File: src/rtl/i2c_bus_decoder.sv
// I2C slave-side bus decoder: synchronises SCL/SDA, decodes START/STOP/edges, shifts in
// bytes and matches the address byte against NUM_ADDR entries. Optional: I2C_GLITCH_FILTER_EN.
module i2c_bus_decoder #(
   parameter int SYNC_STAGES = 2,
   parameter int NUM_ADDR    = 2,
   parameter int IDX_W       = 1,
   parameter int FILTER_LEN  = 3
) (
   input  logic                  clk,
   input  logic                  n_rst,
   input  logic                  scl,
   input  logic                  sda_in,
   input  logic [NUM_ADDR*7-1:0] slave_addrs,
   input  logic [NUM_ADDR-1:0]   addr_en,
   output logic                  start_found,
   output logic                  stop_found,
   output logic                  scl_rise,
   output logic                  scl_fall,
   output logic                  address_match,
   output logic [IDX_W-1:0]      match_idx,
   output logic                  rw_mode,
   output logic [7:0]            rx_byte,
   output logic                  byte_valid,
   output logic                  ack_slot
);

   typedef enum logic [1:0] {IDLE, ADDR, ACTIVE, IGNORE} state_t;

   logic [SYNC_STAGES-1:0] scl_sync, sda_sync;
   logic                   scl_cur, sda_cur, scl_prev, sda_prev;
   logic                   rise_c, fall_c, start_c, stop_c;
   state_t                 state_q, state_d;
   logic [3:0]             bit_cnt;
   logic [7:0]             shift_q;
   logic [7:0]             byte_in;
   logic                   hit_any;
   logic [IDX_W-1:0]       hit_idx;
   logic                   receiving;

   // Idle bus is high, so the chains reset to 1 to avoid a false edge after reset.
   always_ff @(posedge clk or negedge n_rst) begin
      if (!n_rst) begin
         scl_sync <= '1;
         sda_sync <= '1;
      end else begin
         // NOTE: non-blocking assignments make every flop sample the pre-edge values.
         scl_sync <= {scl_sync[SYNC_STAGES-2:0], scl};
         sda_sync <= {sda_sync[SYNC_STAGES-2:0], sda_in};
      end
   end

`ifdef I2C_GLITCH_FILTER_EN
   localparam int CNT_W = $clog2(FILTER_LEN + 1);
   logic [CNT_W-1:0] scl_cnt, sda_cnt;

   // A line's filtered value follows only after FILTER_LEN consecutive differing samples.
   always_ff @(posedge clk or negedge n_rst) begin
      if (!n_rst) begin
         scl_cur <= 1'b1;
         sda_cur <= 1'b1;
         scl_cnt <= '0;
         sda_cnt <= '0;
      end else begin
         if (scl_sync[SYNC_STAGES-1] == scl_cur) begin
            scl_cnt <= '0;
         end else if (scl_cnt == CNT_W'(FILTER_LEN - 1)) begin
            scl_cur <= scl_sync[SYNC_STAGES-1];
            scl_cnt <= '0;
         end else begin
            scl_cnt <= scl_cnt + 1'b1;
         end
         if (sda_sync[SYNC_STAGES-1] == sda_cur) begin
            sda_cnt <= '0;
         end else if (sda_cnt == CNT_W'(FILTER_LEN - 1)) begin
            sda_cur <= sda_sync[SYNC_STAGES-1];
            sda_cnt <= '0;
         end else begin
            sda_cnt <= sda_cnt + 1'b1;
         end
      end
   end
`else
   logic unused_filter_len;
   assign unused_filter_len = ^FILTER_LEN;
   assign scl_cur = scl_sync[SYNC_STAGES-1];
   assign sda_cur = sda_sync[SYNC_STAGES-1];
`endif

   always_ff @(posedge clk or negedge n_rst) begin
      if (!n_rst) begin
         scl_prev <= 1'b1;
         sda_prev <= 1'b1;
      end else begin
         scl_prev <= scl_cur;
         sda_prev <= sda_cur;
      end
   end

   assign rise_c  = !scl_prev && scl_cur;
   assign fall_c  = scl_prev && !scl_cur;
   assign start_c = scl_prev && scl_cur && sda_prev && !sda_cur;
   assign stop_c  = scl_prev && scl_cur && !sda_prev && sda_cur;

   assign byte_in   = {shift_q[6:0], sda_cur};
   assign receiving = (state_q == ADDR) || (state_q == ACTIVE);

   // Iterating downwards leaves the lowest matching entry in hit_idx.
   always_comb begin
      // NOTE: defaults first so no path leaves a variable unassigned (no latch).
      hit_any = 1'b0;
      hit_idx = '0;
      for (int i = NUM_ADDR - 1; i >= 0; i--) begin
         if (addr_en[i] && (slave_addrs[7*i +: 7] == byte_in[7:1])) begin
            hit_any = 1'b1;
            hit_idx = IDX_W'(i);
         end
      end
   end

   always_ff @(posedge clk or negedge n_rst) begin
      if (!n_rst) state_q <= IDLE;
      else        state_q <= state_d;
   end

   always_comb begin
      state_d = state_q;
      if (start_c) begin
         state_d = ADDR;
      end else if (stop_c) begin
         state_d = IDLE;
      end else if (state_q == ADDR && rise_c && bit_cnt == 4'd7) begin
         state_d = hit_any ? ACTIVE : IGNORE;
      end
   end

   always_ff @(posedge clk or negedge n_rst) begin
      if (!n_rst) begin
         start_found   <= 1'b0;
         stop_found    <= 1'b0;
         scl_rise      <= 1'b0;
         scl_fall      <= 1'b0;
         address_match <= 1'b0;
         match_idx     <= '0;
         rw_mode       <= 1'b0;
         rx_byte       <= '0;
         byte_valid    <= 1'b0;
         ack_slot      <= 1'b0;
         bit_cnt       <= '0;
         shift_q       <= '0;
      end else begin
         start_found <= start_c;
         stop_found  <= stop_c;
         scl_rise    <= rise_c;
         scl_fall    <= fall_c;
         byte_valid  <= 1'b0;
         if (start_c || stop_c) begin
            // Any bus condition discards a partial byte and the previous address result.
            address_match <= 1'b0;
            match_idx     <= '0;
            rw_mode       <= 1'b0;
            ack_slot      <= 1'b0;
            bit_cnt       <= '0;
            shift_q       <= '0;
         end else if (receiving) begin
            if (rise_c) begin
               bit_cnt <= (bit_cnt == 4'd8) ? 4'd0 : bit_cnt + 4'd1;
               if (bit_cnt != 4'd8) shift_q <= byte_in;
               if (bit_cnt == 4'd7) begin
                  rx_byte    <= byte_in;
                  byte_valid <= 1'b1;
                  if (state_q == ADDR) begin
                     address_match <= hit_any;
                     match_idx     <= hit_any ? hit_idx : '0;
                     rw_mode       <= byte_in[0];
                  end
               end
            end
            // The ACK window spans the 9th SCL period, fall to fall.
            if (fall_c && state_q == ACTIVE) begin
               if (bit_cnt == 4'd8)      ack_slot <= 1'b1;
               else if (bit_cnt == 4'd0) ack_slot <= 1'b0;
            end
         end
      end
   end

endmodule

File: config.mk
export PLATFORM = asap7
export DESIGN_NAME = i2c_bus_decoder
export DESIGN_NICKNAME = d
export VERILOG_FILES = /design/src/rtl/i2c_bus_decoder.sv
export SDC_FILE = /design/constraint.sdc
export NUM_CORES = 1
export LEC_CHECK = 0
export ABC_CLOCK_PERIOD_IN_PS = 610
export BUFFER_PORTS_ARGS = -buffer_cell BUFx2_ASAP7_75t_R
export CORE_MARGIN = 1.2
export CORE_UTILIZATION = 59
export CORNER = WC
export DETAILED_ROUTE_END_ITERATION = 6
export GPL_ROUTABILITY_DRIVEN = 0
export MAX_ROUTING_LAYER = M5
export PLACE_DENSITY = 0.87
export SKIP_CTS_REPAIR_TIMING = 1
export SYNTH_ARGS = -nofsm -noshare
export SYNTH_HDL_FRONTEND = slang
export SYNTH_SLANG_ARGS = --single-unit
export TNS_END_PERCENT = 50
File: constraint.sdc
# times in ps, capacitances in fF
create_clock -name clk -period 610 [get_ports clk]
set_input_delay 91.5 -clock clk [delete_from_list [all_inputs] [get_ports clk]]
set_output_delay 91.5 -clock clk [all_outputs]
set_load 10 [all_outputs]
File: asap7_excerpts/config.mk
# Some lines of asap7/config.mk
# The design's config.mk overrides what is set with ?=.
export DONT_USE_CELLS          = *x1p*_ASAP7* *xp*_ASAP7*
export DONT_USE_CELLS          += SDF* ICG*
export IO_PLACER_H             ?= M4
export IO_PLACER_V             ?= M5
export PLACE_DENSITY ?= 0.60
export MIN_ROUTING_LAYER       ?= M2
export MIN_CLK_ROUTING_LAYER   ?= M4
export MAX_ROUTING_LAYER       ?= M7
File: asap7_excerpts/tech.lef
# Some lines of asap7/lef/asap7_tech_1x_201209.lef
LAYER M2
  TYPE ROUTING ;
  DIRECTION HORIZONTAL ;
  WIDTH 0.018 ;
  PITCH 0.045 0.036 ;
END M2
LAYER M3
  TYPE ROUTING ;
  DIRECTION VERTICAL ;
  PITCH 0.036 ;
  WIDTH 0.018 ;
END M3
LAYER M4
  TYPE ROUTING ;
  DIRECTION HORIZONTAL ;
  PITCH 0.048 ;
  WIDTH 0.024 ;
END M4
LAYER M5
  TYPE ROUTING ;
  DIRECTION VERTICAL ;
  PITCH 0.048 ;
  WIDTH 0.024 ;
END M5
LAYER M6
  TYPE ROUTING ;
  DIRECTION HORIZONTAL ;
  PITCH 0.064 ;
  WIDTH 0.032 ;
END M6
LAYER M7
  TYPE ROUTING ;
  DIRECTION VERTICAL ;
  PITCH 0.064 ;
  WIDTH 0.032 ;
  TYPE ROUTING ;
  DIRECTION VERTICAL ;
END M7
# Some lines of asap7/lef/asap7sc7p5t_28_R_1x_220121a.lef
SITE asap7sc7p5t
  CLASS CORE ;
  SIZE 0.054 BY 0.270 ;
END asap7sc7p5t
File: asap7_excerpts/setRC.tcl
# Some lines of asap7/setRC.tcl
# Resistance in kohm and capacitance in fF, per um of wire. Final timing uses extracted values instead.
set_layer_rc -layer M2 -resistance 4.62311E-02 -capacitance 1.84542E-01
set_layer_rc -layer M3 -resistance 3.63251E-02 -capacitance 1.53955E-01
set_layer_rc -layer M4 -resistance 2.03083E-02 -capacitance 1.89434E-01
set_layer_rc -layer M5 -resistance 1.93005E-02 -capacitance 1.71593E-01
set_layer_rc -layer M6 -resistance 1.18619E-02 -capacitance 1.76146E-01
set_layer_rc -layer M7 -resistance 1.25311E-02 -capacitance 1.47030E-01
set_wire_rc -signal -resistance 3.23151E-02 -capacitance 1.73323E-01
set_wire_rc -clock -resistance 5.13971E-02 -capacitance 1.44549E-01
File: asap7_excerpts/cells.lib
/* Excerpt of the cell library that the flow read, with its values unchanged. Cells: for some kinds
   of gate, the type with the most total area after synthesis of run 1. Some cells of the worst
   setup path after synthesis of run 1 are included. Some of that path's arcs have their delay
   table, in full. The other tables are samples, cut to their first index points. Units and nominal
   conditions, the same in each file, are given once. Other cells, attributes and tables are
   omitted. */
/* asap7/lib/NLDM/asap7sc7p5t_INVBUF_RVT_SS_nldm_220122.lib.gz */
library (asap7sc7p5t_INVBUF_RVT_SS_nldm_211120) {
  delay_model : table_lookup;
  capacitive_load_unit (1,ff);
  leakage_power_unit : "1pW";
  time_unit : "1ps";
  voltage_unit : "1V";
  nom_temperature : 100;
  nom_voltage : 0.63;
  operating_conditions (PVT_0P63V_100C) {
    process : 1;
    temperature : 100;
    voltage : 0.63;
  }
  power_lut_template (power_template_7x7_x1) {
    variable_1 : input_transition_time;
    variable_2 : total_output_net_capacitance;
  }
  cell (INVx1_ASAP7_75t_R) {
    area : 0.04374;
    leakage_power () {
      value : 707.158;
    }
    pin (Y) {
      direction : output;
      function : "!A";
      internal_power () {
        related_pin : "A";
        rise_power (power_template_7x7_x1) {
          index_1 ("5, 10, 20");
          index_2 ("0.72, 1.44");
          values ( \
            "0.0958784, 0.0973585", \
            "0.0931376, 0.0952473", \
            "0.0899971, 0.0914557" \
          );
        }
      }
    }
    pin (A) {
      direction : input;
      capacitance : 0.578766;
    }
  }
}
/* asap7/lib/NLDM/asap7sc7p5t_OA_RVT_SS_nldm_211120.lib.gz */
library (asap7sc7p5t_OA_RVT_SS_nldm_211120) {
  cell (OA211x2_ASAP7_75t_R) {
    area : 0.11664;
    leakage_power () {
      value : 2244.72;
    }
    pin (Y) {
      direction : output;
      function : "(A1 * B * C) + (A2 * B * C)";
    }
    pin (A1) {
      direction : input;
      capacitance : 0.452518;
    }
    pin (A2) {
      direction : input;
      capacitance : 0.481403;
    }
    pin (B) {
      direction : input;
      capacitance : 0.364942;
    }
    pin (C) {
      direction : input;
      capacitance : 0.375156;
    }
  }
}
/* asap7/lib/NLDM/asap7sc7p5t_SEQ_RVT_SS_nldm_220123.lib */
library (asap7sc7p5t_SEQ_RVT_SS_nldm_220123) {
  lu_table_template (delay_template_7x7) {
    variable_1 : input_net_transition;
    variable_2 : total_output_net_capacitance;
  }
  power_lut_template (passive_power_template_7x1) {
    variable_1 : input_transition_time;
  }
  cell (DFFASRHQNx1_ASAP7_75t_R) {
    area : 0.37908;
    leakage_power () {
      value : 4004.39;
    }
    pin (QN) {
      direction : output;
      function : "IQN";
      timing () {
        related_pin : "CLK";
        timing_sense : non_unate;
        timing_type : rising_edge;
        cell_fall (delay_template_7x7) {
          index_1 ("5, 10, 20, 40, 80, 160, 320");
          index_2 ("0.72, 1.44, 2.88, 5.76, 11.52, 23.04, 46.08");
          values ( \
            "80.3453, 89.6984, 103.894, 124.444, 157.11, 215.258, 327.35", \
            "82.1774, 91.5516, 105.75, 126.286, 158.988, 217.08, 329.112", \
            "85.879, 95.2297, 109.433, 129.978, 162.66, 220.817, 332.963", \
            "92.7843, 102.134, 116.347, 136.878, 169.595, 227.733, 339.94", \
            "103.8, 113.186, 127.4, 147.952, 180.674, 238.76, 350.848", \
            "119.48, 128.851, 143.06, 163.615, 196.357, 254.443, 366.515", \
            "141.763, 151.05, 165.217, 185.76, 218.484, 276.574, 388.898" \
          );
        }
      }
    }
    pin (CLK) {
      direction : input;
      capacitance : 0.433982;
      internal_power () {
        when : "(!D * !RESETN * !SETN * !QN)";
        rise_power (passive_power_template_7x1) {
          index_1 ("5, 10, 20");
          values ( \
            "0.212268, 0.210696, 0.208206" \
          );
        }
      }
    }
    pin (D) {
      direction : input;
      capacitance : 0.527811;
    }
    pin (RESETN) {
      direction : input;
      capacitance : 0.704025;
    }
    pin (SETN) {
      direction : input;
      capacitance : 1.02641;
    }
    ff (IQN,IQNN) {
      clear : "!SETN";
      clocked_on : "CLK";
      next_state : "!D";
      preset : "!RESETN";
    }
  }
}
/* asap7/lib/NLDM/asap7sc7p5t_SIMPLE_RVT_SS_nldm_211120.lib.gz */
library (asap7sc7p5t_SIMPLE_RVT_SS_nldm_211120) {
  lu_table_template (delay_template_7x7_x1) {
    variable_1 : input_net_transition;
    variable_2 : total_output_net_capacitance;
  }
  cell (NAND2x1_ASAP7_75t_R) {
    area : 0.08748;
    leakage_power () {
      value : 1019.9;
    }
    pin (Y) {
      direction : output;
      function : "(!A) + (!B)";
    }
    pin (A) {
      direction : input;
      capacitance : 0.924899;
    }
    pin (B) {
      direction : input;
      capacitance : 0.924444;
    }
  }
  cell (NAND2x2_ASAP7_75t_R) {
    area : 0.1458;
    pin (Y) {
      direction : output;
      function : "(!A) + (!B)";
      timing () {
        related_pin : "B";
        timing_sense : negative_unate;
        timing_type : combinational;
        cell_fall (delay_template_7x7_x1) {
          index_1 ("5, 10, 20, 40, 80, 160, 320");
          index_2 ("1.44, 2.88, 5.76, 11.52, 23.04, 46.08, 92.16");
          values ( \
            "9.21725, 12.5291, 18.8597, 31.5327, 56.8302, 107.383, 208.435", \
            "10.9259, 14.2181, 20.6181, 33.2933, 58.5774, 109.14, 210.276", \
            "13.8464, 17.4987, 23.9014, 36.5206, 61.8647, 112.314, 213.24", \
            "17.7914, 22.8616, 30.7435, 43.6297, 68.6859, 118.899, 220.046", \
            "22.7876, 29.7979, 40.5806, 56.8389, 82.6323, 133.082, 233.875", \
            "28.6457, 38.2814, 53.3869, 76.0284, 109.18, 160.204, 261.808", \
            "35.0724, 48.1338, 69.0959, 100.11, 145.149, 214.26, 319.426" \
          );
        }
      }
    }
    pin (A) {
      direction : input;
      capacitance : 1.79122;
    }
    pin (B) {
      direction : input;
      capacitance : 1.91095;
    }
  }
  cell (NOR3x2_ASAP7_75t_R) {
    area : 0.2916;
    pin (Y) {
      direction : output;
      function : "(!A * !B * !C)";
      timing () {
        related_pin : "C";
        timing_sense : negative_unate;
        timing_type : combinational;
        cell_rise (delay_template_7x7_x1) {
          index_1 ("5, 10, 20, 40, 80, 160, 320");
          index_2 ("1.44, 2.88, 5.76, 11.52, 23.04, 46.08, 92.16");
          values ( \
            "17.9263, 22.6258, 31.9212, 50.4329, 87.3324, 161.124, 308.71", \
            "19.5372, 24.26, 33.5825, 52.0841, 89.0153, 162.813, 310.394", \
            "22.098, 26.8548, 36.1901, 54.7522, 91.6729, 165.482, 313.077", \
            "25.7144, 30.8963, 40.4492, 59.0229, 96.0093, 169.834, 317.391", \
            "29.7041, 35.7859, 46.6623, 66.4519, 103.516, 177.431, 324.807", \
            "33.1788, 40.7538, 53.885, 76.8493, 117.098, 191.289, 338.755", \
            "33.198, 43.5123, 60.8972, 89.1602, 136.766, 218.606, 366.752" \
          );
        }
      }
    }
    pin (A) {
      direction : input;
      capacitance : 2.50344;
    }
    pin (B) {
      direction : input;
      capacitance : 2.43679;
    }
    pin (C) {
      direction : input;
      capacitance : 2.24021;
    }
  }
  cell (OR3x1_ASAP7_75t_R) {
    area : 0.08748;
    leakage_power () {
      value : 1201.74;
    }
    pin (Y) {
      direction : output;
      function : "(A) + (B) + (C)";
    }
    pin (A) {
      direction : input;
      capacitance : 0.549179;
    }
    pin (B) {
      direction : input;
      capacitance : 0.510903;
    }
    pin (C) {
      direction : input;
      capacitance : 0.511424;
    }
  }
}
# --- Cells and area after synthesis of run 1, for the excerpt's cell types ---
synth_cell_usage:
  columns: ["cell", "count", "area_um2"]
  rows:
  - ["DFFASRHQNx1", 36, 13.647]
  - ["INVx1", 35, 1.531]
  - ["OA211x2", 11, 1.283]
  - ["NAND2x1", 11, 0.962]
  - ["OR3x1", 11, 0.962]
  - ["NOR3x2", 1, 0.292]
  - ["NAND2x2", 1, 0.146]
  - ["other types (23)", 74, 8.209]
  - ["total", 180, 27.031]

# --- Slew, load and delay along the worst setup path after synthesis of run 1 ---
# No wires, ideal clock.
synth_path_start:
  path_type: "reg-to-reg"
  launch_clk_at_ps: 0.0
synth_arcs:
  columns: ["cell", "pins", "edge_in_out", "in_slew_ps", "load_cap_fF", "cell_delay_ps", "out_arrival_ps"]
  rows:
  - ["DFFASRHQNx1", "CLK to QN", "rise to fall", 0.0, 5.50, 120.7, 120.7]
  - ["NOR3x2", "C to Y", "fall to rise", 84.6, 2.38, 33.9, 154.7]
  - ["NAND2x2", "B to Y", "rise to fall", 45.7, 6.49, 33.8, 188.5]
  - ["OR5x1", "E to Y", "fall to fall", 43.1, 2.93, 95.8, 284.3]
  - ["NAND2x1", "B to Y", "fall to rise", 49.7, 0.36, 21.6, 305.9]
  - ["OA211x2", "B to Y", "rise to rise", 24.6, 0.59, 40.2, 346.1]
  - ["BUFx3", "A to Y", "rise to rise", 17.0, 0.53, 23.6, 369.7]
synth_path_end:
  arrival_time_ps: 369.7
  t_required_ps: 577.0
  setup_slack_ps: 207.3

==> results.json, run 1 <==
{
  "yosys-top-cells-area": "DFFASRHQNx1, INVx1, OA211x2",
  "wl_per_cell_um": 1.48,
  "crit_slowest_cell": "DFFASRHQNx1",
  "drt_iter0_markers": 39,
  "antenna_left": 0,
  "h-tree-depth": 2,
  "cts_tree": "built",
  "path_cells": "XNOR2x1 > OR3x1 > NOR2x2 > NAND2x1 > OA211x2",
  "drt_wl_total_um": 434,
  "combPwrFrac_pct": 37.4,
  "cp_max_fo": 15,
  "fin_skew_ps": 8.14,
  "clkTransAtPathRegs_ps": 52,
  "hold_start": "sda_in",
  "maxSlewViolCount": 0,
  "arrival_ps": 502,
  "final_core_util_pct": 74.7,
  "fin_crit_sh_pct": 74.0,
  "areaGrowthSynthToFinish_pct": 20.0,
  "finalSetupTns_ps": 0,
  "n_antenna_cell": 0,
  "layout.nets": 265,
  "seqPwrFrac_pct": 40.6,
  "top_level_ports": 37,
  "grt_setup_unrepaired": "no",
  "internal-power_uw": 108,
  "place_area_um2": 31.3,
  "grt_remaining_overflow": 0,
  "synth-simple-area-share_pct": 18.3,
  "cts_buffers": 5,
  "cp-start-kind": "register",
  "cap_violations": 0,
  "via_per_inst": 5.89,
  "synth_compound_area_share_pct": 12.7,
  "cts_root_buffer": "BUFx2",
  "layout.cells.most_common": "BUFx2",
  "clk_latency_ps": 78,
  "yosys.area_share.adder_pct": 0,
  "drc": 0,
  "cp-end-kind": "register",
  "avgSynthCellArea_um2": 0.150,
  "peakVddDrop_mv": 1.39,
  "fin_crit_ps": 452,
  "grt_pass1_wl_um": 734,
  "grt_max_degree": 37,
  "dr_total_vias": 1733,
  "synth-seq-area-share_pct": 50.5,
  "synth_top_area_share_pct": 50.5,
  "postLayoutCellArea_um2": 32.4,
  "worst_pin_slew_ps": 249,
  "start_util_pct": 62.3,
  "clkSinkCount": 36,
  "dp_hpwl_um": 335,
  "p_leak_uw": 0.296,
  "power_density_mw_per_mm2": 5470,
  "hold_slack_ps": 31.4,
  "syn-cell-area_um2": 27.0,
  "ys_types": 30,
  "syn_inst": 180,
  "dr.pass1.iters": 3,
  "switching_share_pct": 38.8,
  "synth_xor_area_share_pct": 7.98,
  "setup_viol_count_final": 0,
  "drive_gt1_share_pct": 35.0,
  "yosys_register_bits": 36,
  "port_buffers": 36,
  "hold_viol": 0,
  "clockPowerShare_pct": 22.0,
  "critical_path_class": "reg -> reg",
  "min_path_type": "in -> reg",
  "yosys_warnings": 1,
  "yosysTopAreaCell": "DFFASRHQNx1",
  "die_y_um": 9.17,
  "switchingPower_uw": 68.8,
  "slew_headroom_pct": 22.3,
  "r2r_start": "state_q[0]",
  "synth_comb_area_leader": "simple AND/OR/NAND/NOR gates",
  "clk_path_buf_depth": 2,
  "grt_pass1_vias": 1605,
  "fmax_ghz": 2.21,
  "worstSetupStartpoint": "state_q[0]",
  "critPathMaxStageDelay_ps": 118,
  "status": "completed",
  "die-width_um": 9.17,
  "fp.dieArea_um2": 84.1,
  "track_usage_pct": 8.78,
  "rows": 24,
  "final_cell_mix": "BUFx2, DFFASRHQNx1, TIEHIx1, INVx1",
  "coreArea_um2": 43.4,
  "crit_required_ps": 660
}
## Yosys cell counts
library cell	n
XOR2x2	6
AOI22x1	1
OR4x1	2
AO221x1	1
INVx1	35
OA222x2	1
AO21x1	5
DFFASRHQNx1	36
XNOR2x2	2
OR2x2	1
OA211x2	11
OA21x2	10
OR3x1	11
NOR3x2	1
NOR2x2	2
BUFx6f	2
AND5x1	1
BUFx3	1
NAND2x2	1
TIEHIx1	1
NOR2x1	3
OR5x1	2
OAI21x1	2
BUFx2	12
NAND3x1	2
AND4x1	2
AND3x1	5
AND2x2	5
NAND2x1	11
XNOR2x1	5
## final cells by class
cell class	instances	area, um^2
Sequential cell	36	13.6
Fill cell	231	11.0
Multi-Input combinational cell	93	10.6
Timing Repair Buffer	38	2.77
Tie cell	36	1.57
Inverter	35	1.53
Tap cell	48	1.40
Clock buffer	8	0.948
## final timing paths
check	end	slack, ps	cells past startpoint
max	shift_q[5]	158	5
min in group asynchronous	scl_fall	53	1
max reg2reg	shift_q[5]	158	5
min reg2reg	scl_sync[1]	67	1
max in group asynchronous	sda_sync[0]	444	1
min	sda_sync[0]	31	2
## logic make-up (layout without fill, tap and decap cells)
family | after synthesis | after routing
AOI/OAI and AO/OA | 31 | 31
DFF | 36 | 36
buffers and inverters | 50 | 81
xor gates and xnor gates | 13 | 13
and+or+nand+nor | 49 | 49
other | 1 | 36
## flip-flops by register name, summed over array words and instances, names as in the netlist, 2 cells and up
register / flops
shift_q: 7
sda_sync: 2
rx_byte: 8
bit_cnt: 4
state_q: 2
scl_sync: 2
## stage by stage
step	std cells	setup slack, ps	power [uW]
finish	294	158	177
global route	294	143	184
CTS	292	160	178
detailed placement	284	170	140
global placement	284	180	139
floorplan	215	207	134
## worst max-delay path, delay by kind of cell (launching register included)
kind             cells  cell delay [ps]
AO/OA/AOI/OAI        1               43
AND/OR/NAND/NOR      3              214
XOR/XNOR             1               45
flip-flops           1              118
## power by group through the flow
| stage | registers (uW) | logic [uW] | clock network (uW) |
|---|---|---|---|
| finish | 72.0 | 66.3 | 39.1 |
| global route | 73.0 | 69.2 | 41.4 |
| CTS | 72.0 | 66.4 | 39.5 |
| floorplan | 70.0 | 63.7 | 0 |
| global placement | 73.0 | 65.5 | 0 |
| detailed placement | 73.3 | 66.3 | 0 |
## metal layers
layer	wire, um	global-route usage, %
M4	38	2.57
M2	152	14.0
M6	0	-
M7	0	-
M3	215	12.8
M5	28	3.86
Power figures use the tool's default switching activity.
==> run 2, diff against run 1 <==
Settings changed: ABC_AREA from default to 1, ABC_CLOCK_PERIOD_IN_PS 610 to 460, CORE_UTILIZATION 59 to 56, PLACE_DENSITY 0.87 to 0.84.
Clock period 610 ps to 460 ps, I/O delays scaled along.
==> results.json, run 2 <==
{
  "status": "completed",
  "fmax_ghz": 2.44,
  "drc": 0,
  "drive_gt1_share_pct": 30.3,
  "yosys-top-cells-area": "DFFASRHQNx1, XOR2x2, NOR2x1",
  "dr.pass1.iters": 2,
  "antenna_left": 0,
  "synth_common_cells": "DFFASRHQNx1, INVx1, NOR2x1",
  "fp.dieArea_um2": 87.6,
  "reg_top3": "rx_byte: 8 flops, shift_q: 7 flops, bit_cnt: 4 flops",
  "synth_top_area_share_pct": 50.3,
  "p_leak_uw": 0.326,
  "dp_hpwl_um": 348,
  "syn-cell-area_um2": 27.1,
  "critical_path_class": "reg -> reg",
  "gr-max-usage-layer": "M2",
  "synth-seq-area-share_pct": 50.3,
  "power_density_mw_per_mm2": 5860,
  "ys_types": 24,
  "critPathMaxStageDelay_ps": 109,
  "yosysTopAreaCell": "DFFASRHQNx1",
  "maxSlewViolCount": 0,
  "track_usage_pct": 8.61,
  "gr-usage-m3_pct": 12.4,
  "largest_register_ffs": 8,
  "cp-end-kind": "register",
  "grt_pass1_wl_um": 726,
  "port_buffers": 36,
  "async_flop_share_pct": 100,
  "layout.cells.most_common": "BUFx2",
  "gr-usage-m2_pct": 14.3,
  "pre_cts_ws_ps": 56.8,
  "die-width_um": 9.36,
  "cts_root_buffer": "BUFx2",
  "grt_setup_unrepaired": "no",
  "grt_remaining_overflow": 0,
  "cts_tree": "built",
  "path_cells": "INVx2 > NAND2x1 > NAND2x1 > NAND2x2 > INVx3 > NAND2x2 > AO21x2",
  "cap_violations": 0,
  "grtUsagem4_pct": 3.22,
  "cp_max_fo": 17,
  "start_util_pct": 58.2,
  "cts_buffers": 5,
  "final_core_util_pct": 71.8,
  "min_path_type": "in -> reg",
  "clkTransAtPathRegs_ps": 46,
  "die_y_um": 9.36,
  "yosys_register_bits": 36,
  "crit_slowest_cell": "DFFASRHQNx1",
  "finalWorstSetupSlack_ps": 50.6,
  "rows": 25,
  "grt_pass1_vias": 1633,
  "arrival_ps": 459,
  "top_level_ports": 37,
  "peakVddDrop_mv": 1.57,
  "via_per_inst": 5.45,
  "crit_required_ps": 510,
  "h-tree-depth": 2,
  "yosys_warnings": 1,
  "worst_pin_slew_ps": 194,
  "placed_cells": 305,
  "fin_crit_ps": 409,
  "layout.nets": 284,
  "clkSinkCount": 36,
  "fin_skew_ps": 7.05,
  "wl_per_cell_um": 1.37,
  "drt_wl_total_um": 431,
  "final_cell_mix": "BUFx2, DFFASRHQNx1, TIEHIx1, INVx1, NOR2x1",
  "coreArea_um2": 46.7,
  "cp-start-kind": "register",
  "finalNonFillerCells": 314,
  "synth_most_common_cell": "DFFASRHQNx1",
  "regMostFlops": "rx_byte",
  "drt_iter0_markers": 26,
  "finalSetupTns_ps": 0,
  "grt_max_degree": 28,
  "areaGrowthSynthToFinish_pct": 23.3,
  "dr_total_vias": 1712,
  "clk_latency_ps": 76,
  "n_antenna_cell": 0,
  "fin_crit_sh_pct": 89.0,
  "setup_viol_count_final": 0,
  "avgSynthCellArea_um2": 0.147,
  "slew_headroom_pct": 39.5,
  "synth_flop_cell": "DFFASRHQNx1",
  "clk_path_buf_depth": 2,
  "syn_inst": 185,
  "hold_viol": 0
}
run 2: changes by cell type after synthesis, moves of 5 or more:
cell	previous run	this run
NOR2x1	3	23
BUFx2	12	1
OA211x2	11	0
NAND2x1	11	21
XOR2x2	6	14
OAI21x1	2	9
XNOR2x1	5	0
run 2: cells by family (layout without fill, tap and decap cells):
| group | Yosys count | after routing | share of synthesized area, % |
|---|---|---|---|
| AO/OA/AOI/OAI | 31 | 31 | 12.0 |
| XOR/XNOR | 14 | 14 | 8.27 |
| AND/OR/NAND/NOR | 65 | 65 | 22.2 |
| other | 1 | 36 | 0.161 |
| buffers and inverters | 38 | 82 | 7.09 |
| flip-flops | 36 | 36 | 50.3 |
run 2: path summary, 6_finish.rpt:
| check | startpoint | to | slack (ps) | cells after the start |
|---|---|---|---|---|
| max in group asynchronous | n_rst | address_match | 305 | 2 |
| max reg2reg | state_q[0] | rx_byte[6] | 51 | 7 |
| max | state_q[0] | rx_byte[6] | 51 | 7 |
| min | sda_in | sda_sync[0] | 11 | 2 |
| min in group asynchronous | n_rst | rx_byte[3] | 14 | 1 |
| min reg2reg | sda_sync[0] | sda_sync[1] | 67 | 1 |
run 2: critical path, delay by kind of cell (launching register included):
kind	cells	cell delay (ps)
simple gates	4	163
flops	1	109
compound gates	1	53
buf+inv	2	55
run 2: final cells by class:
class                   instances  area (um^2)
clock buffers                   7        0.714
fillers                       248         13.2
inverters                      36         1.71
multi-input cells             110         11.5
flip-flops and latches         36         13.6
well taps                      50         1.46
tie cells                      36         1.57
repair buffers                 39         2.84
run 2: report_power, final:
group	switching (uW)	leakage, uW	internal (uW)
Sequential	11.6	0.0741	67.7
Clock	21.4	0.0113	20.1
Combinational	44.4	0.240	30.7
Total	77.5	0.326	118
run 2: metrics by stage:
step | hold WS, ps | area, um^2 | power, uW
2_1_floorplan | 26.2 | 28.7 | 143
3_3_place_gp | 68.4 | 32.6 | 156
3_5_place_dp | 68.6 | 32.6 | 157
4_1_cts | -16.1 | 33.3 | 197
5_1_grt | 1.47 | 33.5 | 204
6_report | 11.3 | 33.5 | 196
run 2: routing by layer:
| metal | share of wire (%) | wire length, um |
|---|---|---|
| M2 | 36 | 154 |
| M3 | 48 | 206 |
| M4 | 11 | 46 |
| M5 | 5.3 | 23 |
| M6 | 0 | 0 |
| M7 | 0 | 0 |
==> run 3, diff against run 2 <==
Settings changed: BUFFER_PORTS_ARGS -buffer_cell BUFx2_ASAP7_75t_R to default, CORE_UTILIZATION 56 to 59, DONT_BUFFER_PORTS from default to 1, PLACE_DENSITY 0.84 to 0.8, TNS_END_PERCENT 50 to default.
==> results.json, run 3 (synthesis gave the netlist of run 2 again) <==
{
  "clk_latency_ps": 76,
  "fin_crit_ps": 417,
  "reg_top3": "rx_byte: 8 flops, shift_q: 7 flops, bit_cnt: 4 flops",
  "slew_headroom_pct": 46.0,
  "fmax_ghz": 2.40,
  "fin_skew_ps": 7.54,
  "start_util_pct": 62.6,
  "cts_buffers": 5,
  "grt_max_degree": 37,
  "final.fill_count": 214,
  "n_antenna_cell": 0,
  "postLayoutCellArea_um2": 31.0,
  "top_level_ports": 37,
  "finalSetupTns_ps": 0,
  "critPathMaxStageDelay_ps": 112,
  "hold_viol": 0,
  "r2r_cells": 8,
  "areaGrowthSynthToFinish_pct": 14.2,
  "arrival_ps": 487,
  "grt_setup_unrepaired": "no",
  "layout.nets": 251,
  "via_per_inst": 5.86,
  "largest_register_ffs": 8,
  "min_path_type": "in -> async",
  "cap_violations": 0,
  "clkSinkCount": 36,
  "worstSetupStartpoint": "state_q[0]",
  "die_y_um": 9.18,
  "rows": 24,
  "dp_hpwl_um": 346,
  "dr.pass1.iters": 4,
  "rrSetupSlack_ps": 43,
  "cp-endpoint": "rx_byte[6]",
  "regMostFlops": "rx_byte",
  "final_core_util_pct": 71.5,
  "critical_path_class": "reg -> reg",
  "crit_slowest_cell": "DFFASRHQNx1",
  "cp-start-kind": "register",
  "place_area_um2": 29.9,
  "cts_root_buffer": "BUFx2",
  "antenna_left": 0,
  "pre_cts_ws_ps": 53.6,
  "p_leak_uw": 0.277,
  "setup_viol_count_final": 0,
  "port_buffers": 0,
  "clkTransAtPathRegs_ps": 47,
  "drive_gt1_share_pct": 20.3,
  "dr_total_vias": 1635,
  "grt_pass1_wl_um": 722,
  "cts_tree": "built",
  "final_cell_mix": "DFFASRHQNx1, TIEHIx1, INVx1, NOR2x1, NAND2x1",
  "h-tree-depth": 2,
  "path_cells": "INVx2 > NAND2x1 > NAND2x1 > NAND2x2 > INVx3 > NAND2x2 > NOR2x1 > AO21x2",
  "fin_crit_sh_pct": 90.7,
  "grt_pass1_vias": 1557,
  "hold_slack_ps": 10.1,
  "drt_wl_total_um": 432,
  "drc": 0,
  "wl_m3_um": 211,
  "maxSlewViolCount": 0,
  "worst_pin_slew_ps": 173,
  "r2r_start": "state_q[0]",
  "wl_m2_um": 152,
  "grt_remaining_overflow": 0,
  "drt_iter0_markers": 1,
  "cp-end-kind": "register",
  "power_density_mw_per_mm2": 6070,
  "crit_required_ps": 530,
  "cp_max_fo": 17,
  "die-width_um": 9.18,
  "finalWorstSetupSlack_ps": 42.8,
  "fp.dieArea_um2": 84.3,
  "peakVddDrop_mv": 1.36,
  "r2r-end": "rx_byte[6]",
  "coreArea_um2": 43.4,
  "wl_per_cell_um": 1.55,
  "wl_m4_um": 36,
  "status": "completed",
  "track_usage_pct": 8.74,
  "clk_path_buf_depth": 2
}
-- run 3: worst min-delay path by stage --
stage	from	to	slack, ps	depth (start not counted)
after floorplan	n_rst	scl_prev	26	0
final	n_rst	scl_fall	10	2
after global routing	scl	scl_sync[0]	4	2
after detailed placement	n_rst	sda_prev	30	0
after global placement	n_rst	sda_prev	29	0
after CTS	n_rst	sda_prev	-64	0
-- run 3: cell type report --
cell class / count / area, um^2 / area share (%)
clock buffers: 7 / 0.642 / 2.07
inverters: 36 / 1.71 / 5.50
multi-input cells: 110 / 11.5 / 37.2
flip-flops and latches: 36 / 13.6 / 44.0
well taps: 48 / 1.40 / 4.51
tie cells: 36 / 1.57 / 5.08
repair buffers: 6 / 0.510 / 1.65
-- run 3: worst max-delay path, delay by kind of cell (launching register included) --
| kind | cells | cell delay, ps |
|---|---|---|
| DFF | 1 | 112 |
| AOI/OAI and AO/OA | 1 | 42 |
| buffers and inverters | 2 | 56 |
| and+or+nand+nor | 5 | 197 |
-- run 3: per-layer routing --
layer / vias to the layer above / share of wire, % / track usage [%]
M3: 97 / 49 / 13.1
M4: 39 / 8.3 / 2.28
M1: 618 / - / -
M5: 0 / 7.2 / 4.15
M6: 0 / 0 / -
M2: 881 / 35 / 13.5
M7: - / 0 / -
-- run 3: where the power goes --
group / switching [uW] / internal [uW]
logic: 43.4 / 26.4
clock network: 21.6 / 17.4
registers: 11.5 / 67.7
total: 76.5 / 112
-- run 3: metrics by stage --
stage | cells | total power, uW
after detailed placement | 266 | 149
final | 279 | 188
after global placement | 266 | 147
after floorplan | 220 | 143
after global routing | 279 | 196
after CTS | 273 | 187
